Note: the PDK is modified. The flow below ran on ASAP7 with modified .lib files, in which the cells' delays, pin capacitances and power were randomly rescaled. The results are therefore not those of the original ASAP7. The other PDK files (.lef, .gds, wire RC) are unchanged.

<file path="src/rtl/uart_cmd_parser.sv">
// uart_cmd_parser
//   Frame parser sitting behind the UART receiver, in the baud_clk domain.
//   It hunts for HEADER, then collects address, length, payload and checksum
//   bytes. A frame whose checksum matches is held as a command on a
//   valid/ready handshake. The payload stays readable through rd_idx/rd_data
//   while the command is held.
//
// Ports
//   baud_clk     sampling clock shared with the UART receiver
//   rst          synchronous active-high reset
//   rx_data      received byte
//   rx_rcvd      received flag (level; one byte per rising edge)
//   rx_frameerr  stop-bit error for the current byte
//   rx_dataerr   parity error for the current byte
//   cmd_valid    command available (held until cmd_ready)
//   cmd_ready    consumer accepts the command
//   cmd_addr     command address byte
//   cmd_len      payload byte count
//   rd_idx       payload read index
//   rd_data      payload byte at rd_idx, 0 when rd_idx >= cmd_len
//   err_chk      one-cycle pulse: checksum mismatch
//   err_frame    one-cycle pulse: UART frame/parity error inside a frame
//   err_len      one-cycle pulse: length field above MAX_LEN
//   err_tmo      one-cycle pulse: inter-byte timeout inside a frame
//   err_ovf      one-cycle pulse: byte dropped while a command is held
//   busy         high whenever the parser is not idle
module uart_cmd_parser #(
    parameter logic [7:0] HEADER  = 8'hAA,
    parameter int         MAX_LEN = 16,
    parameter int         TIMEOUT = 2048,
    parameter int         CNT_W   = 12
) (
    input  logic       baud_clk,
    input  logic       rst,
    input  logic [7:0] rx_data,
    input  logic       rx_rcvd,
    input  logic       rx_frameerr,
    input  logic       rx_dataerr,
    output logic       cmd_valid,
    input  logic       cmd_ready,
    output logic [7:0] cmd_addr,
    output logic [7:0] cmd_len,
    input  logic [7:0] rd_idx,
    output logic [7:0] rd_data,
    output logic       err_chk,
    output logic       err_frame,
    output logic       err_len,
    output logic       err_tmo,
    output logic       err_ovf,
    output logic       busy
);

    localparam int             IDX_W     = (MAX_LEN > 1) ? $clog2(MAX_LEN) : 1;
    localparam int             BUF_D     = 1 << IDX_W;
    localparam logic [7:0]     MAX_LEN_B = 8'(MAX_LEN);
    // The counter is compared one short of TIMEOUT so the pulse lands exactly
    // TIMEOUT cycles after the last byte strobe.
    localparam logic [CNT_W-1:0] TMO_LAST = CNT_W'(TIMEOUT - 1);

    typedef enum logic [2:0] {
        IDLE,
        ADDR,
        LEN,
        DATA,
        CHK,
        HOLD
    } state_t;

    state_t           state;
    logic             rx_rcvd_d;
    logic [CNT_W-1:0] tmo_cnt;
    logic [7:0]       sum;
    logic [7:0]       ptr;
    logic [7:0]       addr_r;
    logic [7:0]       len_r;
    logic [7:0]       pbuf [0:BUF_D-1];

    logic byte_stb;
    logic byte_bad;
    logic buf_we;

    // One strobe per byte, however long rx_rcvd stays high.
    assign byte_stb = rx_rcvd & ~rx_rcvd_d;
    assign byte_bad = rx_frameerr | rx_dataerr;
    assign buf_we   = byte_stb & ~byte_bad & (state == DATA);

    assign busy    = (state != IDLE);
    assign rd_data = (rd_idx < cmd_len) ? pbuf[rd_idx[IDX_W-1:0]] : 8'h00;

    // Payload storage carries no reset; contents only matter once a frame
    // has been accepted, and nothing writes it outside DATA.
    always_ff @(posedge baud_clk) begin
        if (buf_we) begin
            pbuf[ptr[IDX_W-1:0]] <= rx_data;
        end
    end

    always_ff @(posedge baud_clk) begin
        if (rst) begin
            state     <= IDLE;
            rx_rcvd_d <= 1'b0;
            tmo_cnt   <= '0;
            sum       <= 8'h00;
            ptr       <= 8'h00;
            addr_r    <= 8'h00;
            len_r     <= 8'h00;
            cmd_valid <= 1'b0;
            cmd_addr  <= 8'h00;
            cmd_len   <= 8'h00;
            err_chk   <= 1'b0;
            err_frame <= 1'b0;
            err_len   <= 1'b0;
            err_tmo   <= 1'b0;
            err_ovf   <= 1'b0;
        end else begin
            rx_rcvd_d <= rx_rcvd;
            err_chk   <= 1'b0;
            err_frame <= 1'b0;
            err_len   <= 1'b0;
            err_tmo   <= 1'b0;
            err_ovf   <= 1'b0;

            case (state)
                IDLE: begin
                    tmo_cnt <= '0;
                    // Corrupted bytes outside a frame are dropped silently.
                    if (byte_stb && !byte_bad && rx_data == HEADER) begin
                        state <= ADDR;
                        sum   <= 8'h00;
                        ptr   <= 8'h00;
                    end
                end

                ADDR, LEN, DATA, CHK: begin
                    if (byte_stb) begin
                        // A byte in the timeout cycle wins over the timeout.
                        tmo_cnt <= '0;
                        if (byte_bad) begin
                            err_frame <= 1'b1;
                            state     <= IDLE;
                        end else begin
                            case (state)
                                ADDR: begin
                                    addr_r <= rx_data;
                                    sum    <= rx_data;
                                    state  <= LEN;
                                end
                                LEN: begin
                                    len_r <= rx_data;
                                    sum   <= sum + rx_data;
                                    if (rx_data > MAX_LEN_B) begin
                                        err_len <= 1'b1;
                                        state   <= IDLE;
                                    end else if (rx_data == 8'h00) begin
                                        state <= CHK;
                                    end else begin
                                        state <= DATA;
                                    end
                                end
                                DATA: begin
                                    ptr <= ptr + 8'd1;
                                    sum <= sum + rx_data;
                                    if (ptr == len_r - 8'd1) begin
                                        state <= CHK;
                                    end
                                end
                                default: begin
                                    if (rx_data == sum) begin
                                        state     <= HOLD;
                                        cmd_valid <= 1'b1;
                                        cmd_addr  <= addr_r;
                                        cmd_len   <= len_r;
                                    end else begin
                                        err_chk <= 1'b1;
                                        state   <= IDLE;
                                    end
                                end
                            endcase
                        end
                    end else if (tmo_cnt == TMO_LAST) begin
                        err_tmo <= 1'b1;
                        tmo_cnt <= '0;
                        state   <= IDLE;
                    end else begin
                        tmo_cnt <= tmo_cnt + CNT_W'(1);
                    end
                end

                HOLD: begin
                    tmo_cnt <= '0;
                    // The held command owns the buffer; any new byte is lost,
                    // even one arriving in the handshake cycle.
                    if (byte_stb) begin
                        err_ovf <= 1'b1;
                    end
                    if (cmd_ready) begin
                        cmd_valid <= 1'b0;
                        state     <= IDLE;
                    end
                end

                default: begin
                    state <= IDLE;
                end
            endcase
        end
    end

endmodule
</file>
<file path="config.mk">
export PLATFORM = asap7
export DESIGN_NAME = uart_cmd_parser
export DESIGN_NICKNAME = d
export VERILOG_FILES = /design/src/rtl/uart_cmd_parser.sv
export SDC_FILE = /design/constraint.sdc
export NUM_CORES = 1
export LEC_CHECK = 0
export BC_NLDM_LIB_FILES = /design/modified/asap7sc7p5t_AO_RVT_FF_nldm_211120.lib /design/modified/asap7sc7p5t_INVBUF_RVT_FF_nldm_220122.lib /design/modified/asap7sc7p5t_OA_RVT_FF_nldm_211120.lib /design/modified/asap7sc7p5t_SIMPLE_RVT_FF_nldm_211120.lib /design/modified/asap7sc7p5t_SEQ_RVT_FF_nldm_220123.lib
export BUFFER_PORTS_ARGS = -buffer_cell BUFx4_ASAP7_75t_R
export CAP_MARGIN = 20
export CORE_ASPECT_RATIO = 0.8
export CORE_MARGIN = 1
export CORE_UTILIZATION = 45
export CORNER = BC
export DETAILED_ROUTE_END_ITERATION = 10
export PLACE_DENSITY = 0.62
export SLEW_MARGIN = 15
export SYNTH_ARGS = -nofsm -noshare
export SYNTH_HDL_FRONTEND = slang
export SYNTH_SLANG_ARGS = --single-unit
</file>
<file path="constraint.sdc">
# times in ps, capacitances in fF
create_clock -name baud_clk -period 590 [get_ports baud_clk]
set_input_delay 29.5 -clock baud_clk [delete_from_list [all_inputs] [get_ports baud_clk]]
set_output_delay 29.5 -clock baud_clk [all_outputs]
set_load 2 [all_outputs]
</file>
<file path="asap7_excerpts/config.mk">
# From asap7/config.mk (excerpt)
# A value set with ?= is a default, which the design's own settings replace.
export DONT_USE_CELLS          = *x1p*_ASAP7* *xp*_ASAP7*
export DONT_USE_CELLS          += SDF* ICG*
export IO_PLACER_H             ?= M4
export IO_PLACER_V             ?= M5
export PLACE_DENSITY ?= 0.60
export MIN_ROUTING_LAYER       ?= M2
export MIN_CLK_ROUTING_LAYER   ?= M4
export MAX_ROUTING_LAYER       ?= M7
</file>
<file path="asap7_excerpts/tech.lef">
# From asap7/lef/asap7_tech_1x_201209.lef (excerpt)
LAYER M1
  TYPE ROUTING ;
  DIRECTION VERTICAL ;
  PITCH 0.036 ;
  WIDTH 0.018 ;
END M1
LAYER M2
  TYPE ROUTING ;
  DIRECTION HORIZONTAL ;
  WIDTH 0.018 ;
  PITCH 0.045 0.036 ;
END M2
LAYER M3
  TYPE ROUTING ;
  DIRECTION VERTICAL ;
  PITCH 0.036 ;
  WIDTH 0.018 ;
END M3
LAYER M4
  TYPE ROUTING ;
  DIRECTION HORIZONTAL ;
  PITCH 0.048 ;
  WIDTH 0.024 ;
END M4
LAYER M5
  TYPE ROUTING ;
  DIRECTION VERTICAL ;
  PITCH 0.048 ;
  WIDTH 0.024 ;
END M5
LAYER M6
  TYPE ROUTING ;
  DIRECTION HORIZONTAL ;
  PITCH 0.064 ;
  WIDTH 0.032 ;
END M6
LAYER M7
  TYPE ROUTING ;
  DIRECTION VERTICAL ;
  PITCH 0.064 ;
  WIDTH 0.032 ;
  TYPE ROUTING ;
  DIRECTION VERTICAL ;
END M7
# From asap7/lef/asap7sc7p5t_28_R_1x_220121a.lef (excerpt)
SITE asap7sc7p5t
  CLASS CORE ;
  SIZE 0.054 BY 0.270 ;
END asap7sc7p5t
</file>
<file path="asap7_excerpts/setRC.tcl">
# From asap7/setRC.tcl (excerpt)
# Resistance in kohm and capacitance in fF, per um of wire. Final timing uses extracted values instead.
set_layer_rc -layer M2 -resistance 4.62311E-02 -capacitance 1.84542E-01
set_layer_rc -layer M3 -resistance 3.63251E-02 -capacitance 1.53955E-01
set_layer_rc -layer M4 -resistance 2.03083E-02 -capacitance 1.89434E-01
set_layer_rc -layer M5 -resistance 1.93005E-02 -capacitance 1.71593E-01
set_layer_rc -layer M6 -resistance 1.18619E-02 -capacitance 1.76146E-01
set_layer_rc -layer M7 -resistance 1.25311E-02 -capacitance 1.47030E-01
set_wire_rc -signal -resistance 3.23151E-02 -capacitance 1.73323E-01
set_wire_rc -clock -resistance 5.13971E-02 -capacitance 1.44549E-01
</file>
<file path="asap7_excerpts/modified/cells.lib">
/* modified .lib: these are not the original PDK's values */
/* Excerpt of the modified library that the flow read. Cells: for some kinds of gate, the type with
   the most instances after synthesis of run 1. It also covers part of the worst setup path after
   layout of run 1. Some of that path's arcs have their delay table, with only the index points near
   the path's slews and loads. The other tables are samples, cut to their first index points. All
   files have the units and conditions of the first. Other cells, attributes and tables are omitted.
   */
/* /design/modified/asap7sc7p5t_AO_RVT_FF_nldm_211120.lib (modified) */
library (asap7sc7p5t_AO_RVT_FF_nldm_211120) {
  delay_model : table_lookup;
  capacitive_load_unit (1,ff);
  leakage_power_unit : "1pW";
  time_unit : "1ps";
  voltage_unit : "1V";
  input_threshold_pct_fall : 50;
  input_threshold_pct_rise : 50;
  nom_voltage : 0.77;
  output_threshold_pct_fall : 50;
  output_threshold_pct_rise : 50;
  slew_lower_threshold_pct_fall : 10;
  slew_lower_threshold_pct_rise : 10;
  slew_upper_threshold_pct_fall : 90;
  slew_upper_threshold_pct_rise : 90;
  lu_table_template (delay_template_7x7_x1) {
    variable_1 : input_net_transition;
    variable_2 : total_output_net_capacitance;
  }
  cell (AO21x1_ASAP7_75t_R) {
    area : 0.08748;
    leakage_power () {
      value : 47.5688;
    }
    pin (Y) {
      direction : output;
      function : "(A1 * A2) + (B)";
      max_capacitance : 46.08;
      timing () {
        related_pin : "A1";
        timing_sense : positive_unate;
        timing_type : combinational;
        cell_rise (delay_template_7x7_x1) {
          index_1 ("5, 10, 20");
          index_2 ("0.72, 1.44");
          values ( \
            "14.6435, 17.345", \
            "15.6862, 18.392", \
            "17.4126, 20.1679" \
          );
        }
      }
    }
    pin (A1) {
      direction : input;
      capacitance : 0.632408;
      rise_capacitance : 0.632408;
      fall_capacitance : 0.623829;
    }
    pin (A2) {
      direction : input;
      capacitance : 0.646856;
      rise_capacitance : 0.646856;
      fall_capacitance : 0.646681;
    }
    pin (B) {
      direction : input;
      capacitance : 0.647152;
      rise_capacitance : 0.639354;
      fall_capacitance : 0.647152;
    }
  }
}
/* /design/modified/asap7sc7p5t_INVBUF_RVT_FF_nldm_220122.lib (modified) */
library (asap7sc7p5t_INVBUF_RVT_FF_nldm_211120) {
  lu_table_template (delay_template_7x7_x1) {
    variable_1 : input_net_transition;
    variable_2 : total_output_net_capacitance;
  }
  cell (BUFx2_ASAP7_75t_R) {
    area : 0.0729;
    leakage_power () {
      value : 41.7497;
    }
    pin (Y) {
      direction : output;
      function : "A";
      max_capacitance : 92.16;
      timing () {
        related_pin : "A";
        timing_sense : positive_unate;
        timing_type : combinational;
        cell_rise (delay_template_7x7_x1) {
          index_1 ("5, 10, 20");
          index_2 ("1.44, 2.88, 5.76");
          values ( \
            "16.2979, 19.2352, 24.4436", \
            "18.2563, 21.186, 26.3976", \
            "21.7268, 24.6383, 29.8366" \
          );
        }
      }
    }
    pin (A) {
      direction : input;
      capacitance : 0.421241;
      rise_capacitance : 0.421241;
      fall_capacitance : 0.420995;
    }
  }
  cell (INVx1_ASAP7_75t_R) {
    area : 0.04374;
    leakage_power () {
      value : 20.5482;
    }
    pin (Y) {
      direction : output;
      function : "!A";
      max_capacitance : 46.08;
      timing () {
        related_pin : "A";
        timing_sense : negative_unate;
        timing_type : combinational;
        cell_rise (delay_template_7x7_x1) {
          index_1 ("20, 40, 80");
          index_2 ("2.88, 5.76, 11.52");
          values ( \
            "14.7884, 21.7837, 35.6148", \
            "19.7254, 28.1599, 42.2102", \
            "26.5521, 37.907, 54.918" \
          );
        }
      }
    }
    pin (A) {
      direction : input;
      capacitance : 0.499113;
      rise_capacitance : 0.499085;
      fall_capacitance : 0.499113;
    }
  }
}
/* /design/modified/asap7sc7p5t_OA_RVT_FF_nldm_211120.lib (modified) */
library (asap7sc7p5t_OA_RVT_FF_nldm_211120) {
  lu_table_template (delay_template_7x7_x1) {
    variable_1 : input_net_transition;
    variable_2 : total_output_net_capacitance;
  }
  power_lut_template (power_template_7x7_x1) {
    variable_1 : input_transition_time;
    variable_2 : total_output_net_capacitance;
  }
  cell (OA211x2_ASAP7_75t_R) {
    area : 0.11664;
    leakage_power () {
      value : 50.5402;
    }
    pin (Y) {
      direction : output;
      function : "(A1 * B * C) + (A2 * B * C)";
      max_capacitance : 92.16;
      internal_power () {
        related_pin : "C";
        when : "(!A1 * A2 * B)";
        rise_power (power_template_7x7_x1) {
          index_1 ("5, 10, 20");
          index_2 ("1.44, 2.88");
          values ( \
            "0.261221, 0.26805", \
            "0.258798, 0.265396", \
            "0.255792, 0.261365" \
          );
        }
      }
    }
    pin (A1) {
      direction : input;
      capacitance : 0.519519;
      rise_capacitance : 0.515173;
      fall_capacitance : 0.519519;
    }
    pin (A2) {
      direction : input;
      capacitance : 0.547602;
      rise_capacitance : 0.547264;
      fall_capacitance : 0.547602;
    }
    pin (B) {
      direction : input;
      capacitance : 0.419536;
      rise_capacitance : 0.419536;
      fall_capacitance : 0.413079;
    }
    pin (C) {
      direction : input;
      capacitance : 0.429371;
      rise_capacitance : 0.429371;
      fall_capacitance : 0.421576;
    }
  }
  cell (OA21x2_ASAP7_75t_R) {
    area : 0.10206;
    pin (Y) {
      direction : output;
      function : "(A1 * B) + (A2 * B)";
      max_capacitance : 92.16;
      timing () {
        related_pin : "A2";
        timing_sense : positive_unate;
        timing_type : combinational;
        cell_rise (delay_template_7x7_x1) {
          index_1 ("80, 160, 320");
          index_2 ("1.44, 2.88, 5.76");
          values ( \
            "26.8693, 29.4052, 33.6768", \
            "32.7586, 35.5188, 39.9136", \
            "39.8367, 42.9313, 47.6592" \
          );
        }
      }
    }
    pin (A1) {
      direction : input;
      capacitance : 0.593623;
      rise_capacitance : 0.585715;
      fall_capacitance : 0.593623;
    }
    pin (A2) {
      direction : input;
      capacitance : 0.62255;
      rise_capacitance : 0.62255;
      fall_capacitance : 0.622484;
    }
    pin (B) {
      direction : input;
      capacitance : 0.610868;
      rise_capacitance : 0.610868;
      fall_capacitance : 0.604082;
    }
  }
}
/* /design/modified/asap7sc7p5t_SIMPLE_RVT_FF_nldm_211120.lib (modified) */
library (asap7sc7p5t_SIMPLE_RVT_FF_nldm_250407) {
  lu_table_template (delay_template_7x7) {
    variable_1 : input_net_transition;
    variable_2 : total_output_net_capacitance;
  }
  power_lut_template (power_template_7x7) {
    variable_1 : input_transition_time;
    variable_2 : total_output_net_capacitance;
  }
  cell (AND3x1_ASAP7_75t_R) {
    area : 0.08748;
    cell_leakage_power : 25.1481;
    leakage_power () {
      value : 25.1481;
    }
    pin (Y) {
      direction : output;
      function : "(A * B * C)";
      max_capacitance : 46.08;
      timing () {
        related_pin : "C";
        timing_sense : positive_unate;
        timing_type : combinational;
        cell_fall (delay_template_7x7) {
          index_1 ("20, 40");
          index_2 ("11.52, 23.04, 46.08");
          values ( \
            "50.843, 83.3393, 148.24", \
            "56.0463, 88.5471, 153.466" \
          );
        }
      }
    }
    pin (A) {
      direction : input;
      capacitance : 0.516124;
      rise_capacitance : 0.515413;
      fall_capacitance : 0.516124;
    }
    pin (B) {
      direction : input;
      capacitance : 0.483833;
      rise_capacitance : 0.483833;
      fall_capacitance : 0.475008;
    }
    pin (C) {
      direction : input;
      capacitance : 0.509879;
      rise_capacitance : 0.509879;
      fall_capacitance : 0.500448;
    }
  }
  cell (MAJx2_ASAP7_75t_R) {
    area : 0.13122;
    cell_leakage_power : 56.9247;
    leakage_power () {
      value : 56.9247;
    }
    pin (Y) {
      direction : output;
      function : "(A * B) + (A * C) + (B * C)";
      max_capacitance : 92.16;
      timing () {
        related_pin : "A";
        timing_sense : positive_unate;
        timing_type : combinational;
        cell_rise (delay_template_7x7) {
          index_1 ("5, 10, 20");
          index_2 ("1.44, 2.88");
          values ( \
            "17.4156, 20.1101", \
            "18.9292, 21.6195", \
            "21.9234, 24.6057" \
          );
        }
      }
    }
    pin (A) {
      direction : input;
      capacitance : 0.706295;
      rise_capacitance : 0.706295;
      fall_capacitance : 0.705968;
    }
    pin (B) {
      direction : input;
      capacitance : 1.33825;
      rise_capacitance : 1.32643;
      fall_capacitance : 1.33825;
    }
    pin (C) {
      direction : input;
      capacitance : 1.15245;
      rise_capacitance : 1.14973;
      fall_capacitance : 1.15245;
    }
  }
  cell (NAND2x1_ASAP7_75t_R) {
    area : 0.08748;
    cell_leakage_power : 25.558;
    leakage_power () {
      value : 25.558;
    }
    pin (Y) {
      direction : output;
      function : "(!A) + (!B)";
      max_capacitance : 46.08;
      timing () {
        related_pin : "A";
        timing_sense : negative_unate;
        timing_type : combinational;
        cell_rise (delay_template_7x7) {
          index_1 ("80, 160, 320");
          index_2 ("2.88, 5.76, 11.52");
          values ( \
            "41.7348, 55.6962, 77.8522", \
            "57.6472, 75.9209, 105.228", \
            "81.4286, 105.704, 144.358" \
          );
        }
      }
      internal_power () {
        related_pin : "B";
        rise_power (power_template_7x7) {
          index_1 ("5, 10, 20");
          index_2 ("0.72, 1.44");
          values ( \
            "0.238273, 0.260509", \
            "0.217319, 0.236611", \
            "0.209911, 0.221452" \
          );
        }
      }
    }
    pin (A) {
      direction : input;
      capacitance : 0.992662;
      rise_capacitance : 0.992662;
      fall_capacitance : 0.961685;
    }
    pin (B) {
      direction : input;
      capacitance : 0.994106;
      rise_capacitance : 0.992625;
      fall_capacitance : 0.994106;
    }
  }
  cell (NOR2x1_ASAP7_75t_R) {
    area : 0.08748;
    cell_leakage_power : 21.1015;
    leakage_power () {
      value : 21.1015;
    }
    pin (Y) {
      direction : output;
      function : "(!A * !B)";
      max_capacitance : 46.08;
      timing () {
        related_pin : "B";
        timing_sense : negative_unate;
        timing_type : combinational;
        cell_fall (delay_template_7x7) {
          index_1 ("20, 40, 80");
          index_2 ("2.88, 5.76");
          values ( \
            "13.7371, 19.8099", \
            "17.6065, 25.1276", \
            "22.7556, 32.7197" \
          );
        }
      }
    }
    pin (A) {
      direction : input;
      capacitance : 0.893341;
      rise_capacitance : 0.863255;
      fall_capacitance : 0.893341;
    }
    pin (B) {
      direction : input;
      capacitance : 0.905436;
      rise_capacitance : 0.905436;
      fall_capacitance : 0.903829;
    }
  }
  cell (OR3x1_ASAP7_75t_R) {
    area : 0.08748;
    cell_leakage_power : 26.9385;
    leakage_power () {
      value : 26.9385;
    }
    pin (Y) {
      direction : output;
      function : "(A) + (B) + (C)";
      max_capacitance : 46.08;
    }
    pin (A) {
      direction : input;
      capacitance : 0.562178;
      rise_capacitance : 0.562178;
      fall_capacitance : 0.561122;
    }
    pin (B) {
      direction : input;
      capacitance : 0.527341;
      rise_capacitance : 0.517256;
      fall_capacitance : 0.527341;
    }
    pin (C) {
      direction : input;
      capacitance : 0.55579;
      rise_capacitance : 0.54452;
      fall_capacitance : 0.55579;
    }
  }
  cell (OR5x1_ASAP7_75t_R) {
    area : 0.11664;
    pin (Y) {
      direction : output;
      function : "(A) + (B) + (C) + (D) + (E)";
      max_capacitance : 46.08;
      timing () {
        related_pin : "A";
        timing_sense : positive_unate;
        timing_type : combinational;
        cell_rise (delay_template_7x7) {
          index_1 ("20, 40");
          index_2 ("2.88, 5.76");
          values ( \
            "29.9548, 40.0735", \
            "34.4684, 44.696" \
          );
        }
      }
    }
    pin (A) {
      direction : input;
      capacitance : 0.487912;
      rise_capacitance : 0.487912;
      fall_capacitance : 0.486275;
    }
    pin (B) {
      direction : input;
      capacitance : 0.449331;
      rise_capacitance : 0.439532;
      fall_capacitance : 0.449331;
    }
    pin (C) {
      direction : input;
      capacitance : 0.447608;
      rise_capacitance : 0.437333;
      fall_capacitance : 0.447608;
    }
    pin (D) {
      direction : input;
      capacitance : 0.447957;
      rise_capacitance : 0.436884;
      fall_capacitance : 0.447957;
    }
    pin (E) {
      direction : input;
      capacitance : 0.483018;
      rise_capacitance : 0.47124;
      fall_capacitance : 0.483018;
    }
  }
  cell (XNOR2x2_ASAP7_75t_R) {
    area : 0.16038;
    cell_leakage_power : 71.0079;
    leakage_power () {
      value : 71.0079;
    }
    pin (Y) {
      direction : output;
      function : "(A * B) + (!A * !B)";
      max_capacitance : 92.16;
      timing () {
        related_pin : "A";
        timing_sense : non_unate;
        timing_type : combinational;
        cell_rise (delay_template_7x7) {
          index_1 ("5, 10, 20");
          index_2 ("1.44, 2.88");
          values ( \
            "20.1132, 22.3126", \
            "21.234, 23.4386", \
            "23.1955, 25.3973" \
          );
        }
      }
    }
    pin (A) {
      direction : input;
      capacitance : 1.16882;
      rise_capacitance : 1.1619;
      fall_capacitance : 1.16882;
    }
    pin (B) {
      direction : input;
      capacitance : 1.09549;
      rise_capacitance : 1.09549;
      fall_capacitance : 0.991674;
    }
  }
}
/* /design/modified/asap7sc7p5t_SEQ_RVT_FF_nldm_220123.lib (modified) */
library (asap7sc7p5t_SEQ_RVT_FF_nldm_220123) {
  lu_table_template (delay_template_7x7) {
    variable_1 : input_net_transition;
    variable_2 : total_output_net_capacitance;
  }
  power_lut_template (passive_power_template_7x1) {
    variable_1 : input_transition_time;
  }
  cell (DFFHQNx1_ASAP7_75t_R) {
    area : 0.2916;
    leakage_power () {
      value : 64.8001;
    }
    pin (QN) {
      direction : output;
      function : "IQN";
      max_capacitance : 46.08;
      timing () {
        related_pin : "CLK";
        timing_sense : non_unate;
        timing_type : rising_edge;
        cell_fall (delay_template_7x7) {
          index_1 ("10, 20");
          index_2 ("5.76, 11.52");
          values ( \
            "60.2666, 77.3916", \
            "63.4135, 80.5736" \
          );
        }
      }
    }
    pin (CLK) {
      direction : input;
      capacitance : 0.381067;
      rise_capacitance : 0.377738;
      fall_capacitance : 0.381067;
      internal_power () {
        when : "(!D * !QN)";
        fall_power (passive_power_template_7x1) {
          index_1 ("5, 10, 20");
          values ( \
            "0.927021, 0.919538, 0.912879" \
          );
        }
      }
    }
    pin (D) {
      direction : input;
      capacitance : 0.453585;
      rise_capacitance : 0.453585;
      fall_capacitance : 0.452057;
    }
    ff (IQN,IQNN) {
      clocked_on : "CLK";
      next_state : "!D";
    }
  }
}
</file>
(results with the modified .lib)
Cells and area after synthesis of run 1, for the excerpt's cell types
{"lib_cell": "DFFHQNx1", "n": 198, "total_area_um2": 57.737}
{"lib_cell": "NAND2x1", "n": 172, "total_area_um2": 15.047}
{"lib_cell": "INVx1", "n": 129, "total_area_um2": 5.642}
{"lib_cell": "OA211x2", "n": 104, "total_area_um2": 12.131}
{"lib_cell": "OA21x2", "n": 98, "total_area_um2": 10.002}
{"lib_cell": "AO21x1", "n": 97, "total_area_um2": 8.486}
{"lib_cell": "BUFx2", "n": 83, "total_area_um2": 6.051}
{"lib_cell": "NOR2x1", "n": 61, "total_area_um2": 5.336}
{"lib_cell": "AND3x1", "n": 46, "total_area_um2": 4.024}
{"lib_cell": "OR3x1", "n": 45, "total_area_um2": 3.937}
{"lib_cell": "XNOR2x2", "n": 26, "total_area_um2": 4.170}
{"lib_cell": "MAJx2", "n": 8, "total_area_um2": 1.050}
{"lib_cell": "OR5x1", "n": 6, "total_area_um2": 0.700}
{"lib_cell": "other types (22)", "n": 111, "total_area_um2": 12.612}
{"lib_cell": "all cells", "n": 1184, "total_area_um2": 146.923}

Slew, load and delay along the final worst setup path of run 1
Extracted parasitics: loads include the wires, and delays are computed at the effective capacitance, not at the whole load.
{"block": "layout_path_start", "path_type": "reg-to-reg", "launch_clock_arrival_ps": 73.3}
{"lib_cell": "DFFHQNx1", "arc": "CLK->QN", "edges": "rise->fall", "wire_delay_in_ps": 0.0, "input_transition_ps": 16.2, "fanout": 13, "load_fF": 10.21, "cell_delay_ps": 75.0}
{"lib_cell": "INVx1", "arc": "A->Y", "edges": "fall->rise", "wire_delay_in_ps": 0.9, "input_transition_ps": 72.6, "fanout": 4, "load_fF": 3.13, "cell_delay_ps": 26.1}
{"lib_cell": "OR5x1", "arc": "A->Y", "edges": "rise->rise", "wire_delay_in_ps": 0.2, "input_transition_ps": 32.9, "fanout": 4, "load_fF": 3.23, "cell_delay_ps": 33.9}
{"lib_cell": "NOR2x1", "arc": "B->Y", "edges": "rise->fall", "wire_delay_in_ps": 0.4, "input_transition_ps": 30.5, "fanout": 7, "load_fF": 4.57, "cell_delay_ps": 19.4}
{"lib_cell": "AND3x1", "arc": "C->Y", "edges": "fall->fall", "wire_delay_in_ps": 0.9, "input_transition_ps": 35.9, "fanout": 36, "load_fF": 30.05, "cell_delay_ps": 103.9}
{"lib_cell": "NAND2x1", "arc": "A->Y", "edges": "fall->rise", "wire_delay_in_ps": 6.1, "input_transition_ps": 197.9, "fanout": 8, "load_fF": 6.25, "cell_delay_ps": 85.4}
{"lib_cell": "OA21x2", "arc": "A2->Y", "edges": "rise->rise", "wire_delay_in_ps": 0.7, "input_transition_ps": 100.3, "fanout": 1, "load_fF": 0.56, "cell_delay_ps": 26.8}
{"block": "layout_capture", "arrival_ps": 453.1, "t_required_ps": 654.4, "setup_slack_ps": 201.4}

(results with the modified .lib)
==> flow_summary_export.csv, run 1 <==
group,metric,value,unit
detailed_routing,drc_errors,0,
detailed_routing,avgViaCountPerCell,7.66,
die,top_level_ports,53,
cells_and_area,area_growth,5.59,%
cells_and_area,nFillCells,1646,
run_status,status,"finished clean",
cells_and_area,nets,1192,
grt,grt_max_degree,77,
timing,slew_viol_final,0,
logic_synthesis,synth_top_area_share,39.3,%
cells_and_area,final_core_util,48.3,%
timing,tns,0,ps
place,hpwl,1870,µm
timing,finalCritPeriodShare,65.9,%
cells_and_area,layout.cells.non_filler,1299,
setup_path,cp_cell_sequence,"INVx1 -> OR5x1 -> NOR2x1 -> AND3x1 -> NAND2x1 -> OA21x2",
die,initial_core_util,45.8,%
timing,hold_violations,0,
power_and_ir_drop,power_switching,197,µW
setup_path,critPathKind,"reg2reg",
detailed_routing,routed_wl,2890,µm
power_and_ir_drop,clock_power_share,34.3,%
place,gp_congestion,0.545,
timing,rsz0062_at_grt,"no",
logic_synthesis,yosys_warnings,1,
clocking,htreeDepth,4,
clocking,cts_setup_buffers,0,
timing,tightestPinTransition,250,ps
die,die_w,22.2,µm
detailed_routing,m4_length,206,µm
die,num_rows,59,
logic_synthesis,ys_seq_area_share,39.3,%
cells_and_area,final_cell_mix,"DFFHQNx1 (198), NAND2x1 (172), INVx1 (129), OA211x2 (104), OA21x2 (98)",
flow_run,cap_violations,0,
timing,worst_slack,201,ps
setup_path,cp-end-kind,"flop",
power_and_ir_drop,p_sw_share,18.4,%
hold_path,hold_path.class,"in2reg",
power_and_ir_drop,seqPwrFrac,60.0,%
place,place_inst,1253,
detailed_routing,wl_per_cell,2.22,µm
setup_path,slowest_delay,104,ps
timing,slew-limit-headroom,22.0,%
place,io_buffers,52,
die,die_area,403,µm²
grt,grt-ovfl-total,0,
cells_and_area,mostFrequentLayoutCell,"DFFHQNx1",
setup_path,worstPathRequired,654,ps
grt,grt_pass1_wl,4470,µm
place,place_ws,203,ps
timing,fmax,2570,MHz
detailed_routing,vias,9951,
cells_and_area,drive_above_1_share,31.9,%
die,die_h,18.2,µm
cells_and_area,ff_latch_area,57.7,µm²
setup_path,crit_slowest_cell,"AND3x1",
setup_path,critical_path_buf_inv_count,1,
grt,grt_pass1_vias,8520,
clocking,cts_tree,"done",
clocking,cts_made_buffers,17,
logic_synthesis,netlist_instances,1184,
die,core_area,321,µm²
grt,track_usage,8.72,%
logic_synthesis,ys_seq_elements,198,
detailed_routing,drt_iter0_drc,210,
logic_synthesis,synth_fp_nets,1208,
setup_path,crit_fanout,36,
logic_synthesis,synth.distinct_cells,35,
detailed_routing,first_pass_iters,4,
setup_path,critPathTopFamily,"simple AND/OR/NAND/NOR gates",
logic_synthesis,synth_area_leader_cell,"DFFHQNx1",
detailed_routing,ant_nets,0,
setup_path,arrival,453,ps
clocking,clkTransAtPathRegs,19,ps
timing,min_period,389,ps
clocking,cts_buffer_depth,2,
clocking,insertion_delay,75,ps
power_and_ir_drop,pwr-share-comb,5.8,%
logic_synthesis,synth_area_leaders,"DFFHQNx1 (39%), NAND2x1 (10%), OA211x2 (8.3%)",
clocking,cts_sinks,198,
power_and_ir_drop,p_leak,48.2,nW
power_and_ir_drop,p_int,870,µW
detailed_routing,wl_m3,1270,µm
timing,finalSetupViolCount,0,
cells_and_area,multi_input_area,75.4,µm²
timing,fin_skew,5.38,ps
power_and_ir_drop,p_per_area,6880,mW/mm²
clocking,root_buffer,"BUFx4",
logic_synthesis,synth_area,147,µm²
detailed_routing,wl_m2,1370,µm
power_and_ir_drop,max-vdd-ir-drop,2.09,mV
logic_synthesis,avgSynthCellArea,0.124,µm²
setup_path,cp-start-kind,"flop",
cells_and_area,n_antenna_cell,0,
path summary, 6_finish.rpt:
check	startpoint	end	slack [ps]	depth (start not counted)
worst min register to register	tmo_cnt[11]	tmo_cnt[11]	39	1
worst max-delay path	state[2]	pbuf[4][3]	201	6
worst max register to register	state[2]	pbuf[4][3]	201	6
worst min-delay path	rx_data[3]	pbuf[2][3]	4	2
layer usage:
metal | global-route usage (%) | vias to the layer above | part of all wire [%]
M7 | 0 | - | 0
M6 | 0 | 0 | 0
M5 | 1.48 | 0 | 1.4
M4 | 1.98 | 40 | 7.1
M3 | 15.6 | 421 | 44
M2 | 23.7 | 5571 | 48
M1 | - | 3919 | -
metrics by stage:
step | hold WS, ps | area, µm² | power [mW]
after floorplan | 33.4 | 147 | 0.715
after global placement | 38.0 | 148 | 0.724
after detailed placement | 38.2 | 148 | 0.724
after CTS | 0.872 | 155 | 1.07
after global routing | 1.36 | 155 | 1.09
final | 4.37 | 155 | 1.07
final cells by class:
class / count / share of cell area, %
Clock buffer: 21 / 2.73
Multi-Input combinational cell: 755 / 48.6
Sequential cell: 198 / 37.2
Tap cell: 118 / 2.22
Timing Repair Buffer: 67 / 4.17
Inverter: 129 / 3.64
Clock inverter: 11 / 1.45
cells in the mapped netlist:
cell / instances
AND2x2: 20
AND2x4: 4
AND3x1: 46
AND4x1: 9
AND5x1: 2
AO21x1: 97
AO221x1: 7
AO22x1: 4
AO32x1: 4
AOI211x1: 1
AOI21x1: 3
BUFx12f: 1
BUFx2: 83
BUFx3: 12
BUFx4f: 2
BUFx6f: 4
DFFHQNx1: 198
FAx1: 2
INVx1: 129
MAJx2: 8
NAND2x1: 172
NAND3x1: 1
NOR2x1: 61
NOR2x2: 1
OA211x2: 104
OA21x2: 98
OA22x2: 1
OAI21x1: 4
OAI22x1: 1
OR2x2: 11
OR3x1: 45
OR4x1: 12
OR5x1: 6
XNOR2x2: 26
XOR2x2: 5
flip-flops by register name, summed over array words and instances (netlist names):
name / count
pbuf: 128
tmo_cnt: 12
addr_r: 8
cmd_addr: 8
cmd_len: 8
len_r: 8
ptr: 8
sum: 8
state: 3
cmd_valid: 1
err_chk: 1
err_frame: 1
err_len: 1
err_ovf: 1
err_tmo: 1
rx_rcvd_d: 1
cell families after synthesis:
kind of cell	after synthesis	synth area share (%)
AND/OR/NAND/NOR	390	23.8
AO/OA/AOI/OAI	324	23.1
buffers and inverters	231	9.41
flip-flops	198	39.3
XOR/XNOR	31	3.38
adder cells (fa/ha/maj)	10	0.992
power by group through the flow:
stage	sequential [mW]	combinational [mW]	clock, mW
2_1_floorplan	0.664	0.0507	0
3_3_place_gp	0.664	0.0602	0
3_5_place_dp	0.664	0.0601	0
4_1_cts	0.640	0.0618	0.371
5_1_grt	0.639	0.0646	0.385
6_report	0.640	0.0618	0.365
what timing repair did:
item                      CTS  global route
resized for setup           0             0
hold buffers               14             0
hold endpoints to repair   38             0
No activity file was read; power rests on OpenSTA's default activity.
==> run 2: changes to the inputs <==
PLACE_DENSITY = 0.64   (was 0.62)
clock period = 330 ps   (was 590 ps; I/O delays follow)
(results with the modified .lib)
==> flow_summary_export.csv, run 2 (synthesis results as in run 1) <==
group,metric,value,unit
detailed_routing,m4_length,253,µm
timing,rsz0062_at_grt,"no",
setup_path,cp_cell_sequence,"OR2x2 -> MAJx2 -> AO221x1 -> AO221x1 -> NAND2x2 -> OA21x2 -> BUFx4",
setup_path,rr_endpoint,"tmo_cnt[9]",
timing,finalSetupViolCount,0,
die,top_level_ports,53,
timing,tns,0,ps
run_status,status,"finished clean",
place,place_ws,23.4,ps
hold_path,hold_end,"err_frame",
setup_path,r2r_start,"state[1]",
timing,finalCritPeriodShare,94.8,%
hold_path,hold_path.class,"in2reg",
grt,grt_pass1_vias,8805,
detailed_routing,drc_errors,0,
timing,slew-limit-headroom,55.1,%
detailed_routing,ant_nets,0,
setup_path,cp-start-kind,"flop",
setup_path,slowest_delay,50,ps
clocking,cts_sinks,198,
clocking,htreeDepth,4,
clocking,clkTransAtPathRegs,18,ps
power_and_ir_drop,p_per_area,11900,mW/mm²
grt,grt_pass1_wl,4610,µm
setup_path,crit_fanout,8,
cells_and_area,largest_register_ffs,128,
setup_path,timing.critical_path.mode_cell,"AO221x1",
timing,hold_violations,0,
setup_path,crit_slowest_cell,"DFFHQNx1",
timing,fin_skew,5.24,ps
cells_and_area,fin_area,158,µm²
die,die_h,18.2,µm
place,gp_congestion,0.542,
grt,grt-ovfl-total,0,
cells_and_area,drive_above_1_share,34.3,%
die,initial_core_util,45.8,%
timing,hold_slack,4.23,ps
grt,grt_max_degree,39,
clocking,cts_buffer_depth,2,
timing,slew_viol_final,0,
detailed_routing,wl_m2,1360,µm
setup_path,worstPathRequired,314,ps
detailed_routing,drt_iter0_drc,238,
clocking,root_buffer,"BUFx4",
setup_path,critical_path_buf_inv_count,1,
power_and_ir_drop,max-vdd-ir-drop,3.95,mV
grt,track_usage,9.04,%
detailed_routing,routed_wl,2960,µm
cells_and_area,final_cell_mix,"DFFHQNx1 (198), NAND2x1 (171), INVx1 (129), OA211x2 (104), OA21x2 (98)",
timing,fmax,3200,MHz
timing,tightestPinTransition,144,ps
detailed_routing,wl_m3,1290,µm
place,placed_area,150,µm²
clocking,cts_tree,"done",
setup_path,critPathTopFamily,"compound AO/OA/AOI/OAI gates",
clocking,insertion_delay,75,ps
clocking,cts_made_buffers,17,
power_and_ir_drop,p_leak,49.8,nW
die,core_area,321,µm²
timing,worst_slack,17.2,ps
detailed_routing,wl_per_cell,2.21,µm
setup_path,r2r_cells,7,
detailed_routing,first_pass_iters,4,
setup_path,cp-end-kind,"primary output",
cells_and_area,nets,1234,
setup_path,arrival,296,ps
place,hpwl,1970,µm
cells_and_area,mostFrequentLayoutCell,"DFFHQNx1",
die,die_area,403,µm²
hold_path,min_from,"rx_frameerr",
die,num_rows,59,
place,io_buffers,52,
hold_path,hold_depth,6,
cells_and_area,n_antenna_cell,0,
timing,min_period,313,ps
detailed_routing,vias,10193,
cells_and_area,area_growth,7.43,%
die,die_w,22.2,µm
detailed_routing,avgViaCountPerCell,7.61,
setup_path,r2r_setup_slack,23,ps
flow_run,cap_violations,0,
setup_path,critPathKind,"reg2out",
==> run 2: cell count changes in the layout (fill, tap and decap cells not counted), moves of 2 or more <==
cell          change
INVx5             +2
INVx6             +2
BUFx3            +27
BUFx2            +13
CKINVDCx5p33      -3
==> run 2: cell type report <==
class / count / area (µm²)
fill: 1624 / 163
multi-input combinational: 755 / 75.4
sequential: 198 / 57.7
timing repair buffer: 109 / 10.0
inverter: 129 / 5.64
clock buffer: 19 / 3.60
tap: 118 / 3.44
clock inverter: 12 / 2.00
==> run 2: worst register-to-register path, stage delays in order, from the launching register on <==
cell,delay [ps]
DFFHQNx1,70
NOR2x2,16
OR4x1,47
OR3x1,41
OR3x1,40
OR3x1,39
XOR2x2,28
AND2x4,16
==> run 2: timing repair <==
| action | 4_1_cts | 5_1_grt |
|---|---|---|
| setup buffers | 0 | 2 |
| hold buffers | 28 | 0 |
| resized for setup | 0 | 1 |
| setup endpoints to repair | 0 | 8 |
| endpoints found under the hold margin | 58 | 0 |
==> run 2: how the worst max path moves through the flow <==
stage          slack, ps    endpoint  cells after the start       start
2_1_floorplan         45  tmo_cnt[9]                      8    state[1]
3_3_place_gp          27  tmo_cnt[9]                      7    state[1]
3_5_place_dp          23  tmo_cnt[9]                      7    state[1]
4_1_cts              0.2  rd_data[2]                      7  cmd_len[0]
5_1_grt                4  rd_data[2]                      7  cmd_len[0]
6_report              17  rd_data[0]                      7  cmd_len[0]
==> run 2: stage by stage <==
stage / util (%) / instances / power [mW]
2_1_floorplan: - / 1184 / 1.28
3_3_place_gp: 46.7 / 1279 / 1.30
3_5_place_dp: 46.7 / 1279 / 1.30
4_1_cts: 49.1 / 1338 / 1.88
5_1_grt: 49.2 / 1340 / 1.91
6_report: 49.2 / 1340 / 1.87
==> run 2: where the power goes <==
group          total (mW)  internal [mW]  leakage [nW]  switching (mW)
sequential           1.14           1.14          12.5        0.000237
clock               0.611          0.316          2.34           0.296
combinational       0.118         0.0574          34.9          0.0607
total                1.87           1.52          49.8           0.357
==> run 2: layer usage <==
metal / vias up / share of wire, % / track usage [%]
M1: 4003 / - / -
M3: 489 / 44 / 16.0
M4: 54 / 8.6 / 2.00
M5: 0 / 1.7 / 1.79
M7: - / 0 / 0
M6: 0 / 0 / 0
M2: 5647 / 46 / 24.5
==> run 3: changes to the inputs <==
CELL_PAD_IN_SITES_DETAIL_PLACEMENT = 0   (was default)
CELL_PAD_IN_SITES_GLOBAL_PLACEMENT = 1   (was default)
CORE_UTILIZATION = 44   (was 45)
PLACE_DENSITY = 0.76   (was 0.64)
(results with the modified .lib)
==> flow_summary_export.csv, run 3 (synthesis results as in run 1) <==
group,metric,value,unit
power_and_ir_drop,max-vdd-ir-drop,3.96,mV
clocking,cts_made_buffers,17,
setup_path,worstPathRequired,314,ps
setup_path,arrival,299,ps
grt,grt_max_degree,43,
clocking,root_buffer,"BUFx4",
setup_path,critPathKind,"reg2out",
detailed_routing,wl_per_cell,2.22,µm
timing,hold_slack,3.30,ps
die,die_w,22.4,µm
grt,track_usage,8.69,%
place,hpwl,1990,µm
place,gp_congestion,0.545,
clocking,cts_sinks,198,
detailed_routing,avgViaCountPerCell,7.61,
setup_path,critPathLaunch,"cmd_len[0]",
setup_path,critPathTopFamily,"compound AO/OA/AOI/OAI gates",
place,place_inst,1283,
clocking,clkTransAtPathRegs,16,ps
power_and_ir_drop,p_leak,50.8,nW
clocking,cts_buffer_depth,2,
setup_path,path_depth,7,
timing,hold_violations,0,
setup_path,r2r_setup_slack,25,ps
timing,finalCritPeriodShare,95.7,%
timing,slew-limit-headroom,52.0,%
grt,grt-ovfl-total,0,
setup_path,rr_endpoint,"tmo_cnt[9]",
die,die_area,411,µm²
clocking,cts_tree,"done",
cells_and_area,mostFrequentLayoutCell,"DFFHQNx1",
place,io_buffers,52,
detailed_routing,first_pass_iters,4,
setup_path,cp-end-kind,"primary output",
detailed_routing,drt_iter0_drc,193,
flow_run,cap_violations,0,
detailed_routing,vias,10242,
die,core_area,330,µm²
timing,tightestPinTransition,154,ps
setup_path,timing.critical_path.mode_cell,"AO221x1",
setup_path,cp-start-kind,"flop",
detailed_routing,ant_nets,0,
cells_and_area,area_growth,8.37,%
timing,worst_slack,14.3,ps
cells_and_area,largest_register_ffs,128,
die,initial_core_util,44.5,%
die,num_rows,60,
die,top_level_ports,53,
power_and_ir_drop,totalPowerFinal,2.04,mW
cells_and_area,final_cell_mix,"DFFHQNx1 (198), NAND2x1 (171), INVx1 (129), OA211x2 (104), OA21x2 (98)",
grt,grt_pass1_vias,8792,
place,place_ws,24.2,ps
setup_path,crit_fanout,8,
cells_and_area,final_core_util,48.3,%
cells_and_area,n_antenna_cell,0,
timing,fmax,3170,MHz
timing,slew_viol_final,0,
place,placed_area,150,µm²
run_status,status,"finished clean",
timing,fin_skew,4.83,ps
setup_path,cp_cell_sequence,"OR2x2 -> MAJx2 -> AO221x1 -> AO221x1 -> NAND2x2 -> OA21x2 -> BUFx4",
setup_path,critical_path_buf_inv_count,1,
setup_path,critPathCapture,"rd_data[0]",
die,die_h,18.3,µm
detailed_routing,routed_wl,2990,µm
setup_path,r2r_cells,7,
timing,tns,0,ps
clocking,htreeDepth,4,
setup_path,r2r_start,"state[1]",
setup_path,slowest_delay,50,ps
cells_and_area,fin_area,159,µm²
setup_path,crit_slowest_cell,"DFFHQNx1",
timing,min_period,316,ps
power_and_ir_drop,p_per_area,12800,mW/mm²
grt,grt_pass1_wl,4610,µm
cells_and_area,drive_above_1_share,34.4,%
cells_and_area,layout.cells.non_filler,1345,
detailed_routing,drc_errors,0,
hold_path,hold_path.class,"in2reg",
clocking,insertion_delay,75,ps
cells_and_area,nets,1236,
timing,finalSetupViolCount,0,
timing,rsz0062_at_grt,"no",
-- run 3: changes by cell type in the layout (fill, tap and decap cells not counted) --
cell	before	now
BUFx12	0	1
BUFx2	28	30
BUFx24	0	5
BUFx3	27	29
BUFx4f	2	1
CKINVDCx5p33	2	0
CKINVDCx6p67	1	0
INVx5	5	3
INVx6	3	2
-- run 3: area by class of cell --
| type | instances | area [µm²] |
|---|---|---|
| timing repair buffer | 111 | 10.2 |
| multi-input combinational | 755 | 75.4 |
| inverter | 129 | 5.64 |
| clock inverter | 6 | 0.685 |
| tap | 120 | 3.50 |
| clock buffer | 26 | 6.05 |
| fill | 1692 | 171 |
| sequential | 198 | 57.7 |
-- run 3: worst min-delay path by stage --
| stage | start | to | cells after the start |
|---|---|---|---|
| 2_1_floorplan | rx_rcvd | rx_rcvd_d | 1 |
| 3_3_place_gp | tmo_cnt[11] | tmo_cnt[11] | 1 |
| 3_5_place_dp | tmo_cnt[11] | tmo_cnt[11] | 1 |
| 4_1_cts | rx_data[4] | err_len | 5 |
| 5_1_grt | rx_data[6] | pbuf[4][6] | 4 |
| 6_report | rx_frameerr | err_frame | 6 |
-- run 3: per-layer routing --
layer / GRT usage (%) / share of wire, % / routed length (µm)
M7: 0 / 0 / 0
M6: 0 / 0 / 0
M5: 1.47 / 1.5 / 46
M4: 2.19 / 8.2 / 244
M3: 15.8 / 45 / 1340
M2: 23.2 / 45 / 1360
-- run 3: report_power, final --
| part | switching [mW] | internal (mW) | leakage [nW] | total (mW) |
|---|---|---|---|---|
| clock network | 0.285 | 0.488 | 3.19 | 0.774 |
| registers | 0.000236 | 1.14 | 12.5 | 1.14 |
| logic | 0.0603 | 0.0575 | 35.0 | 0.118 |
-- run 3: what timing repair did --
action | in CTS | in global routing
gates resized for setup | 1 | 0
hold endpoints to repair | 61 | 2
setup buffers | 0 | 2
hold buffers | 26 | 2
endpoints found under the setup margin | 4 | 8
-- run 3: worst register-to-register path: cells and delay by family (launching register included) --
family	cells	stage delay, ps
AND/OR/NAND/NOR	6	198
flip-flops	1	70
XOR/XNOR	1	28
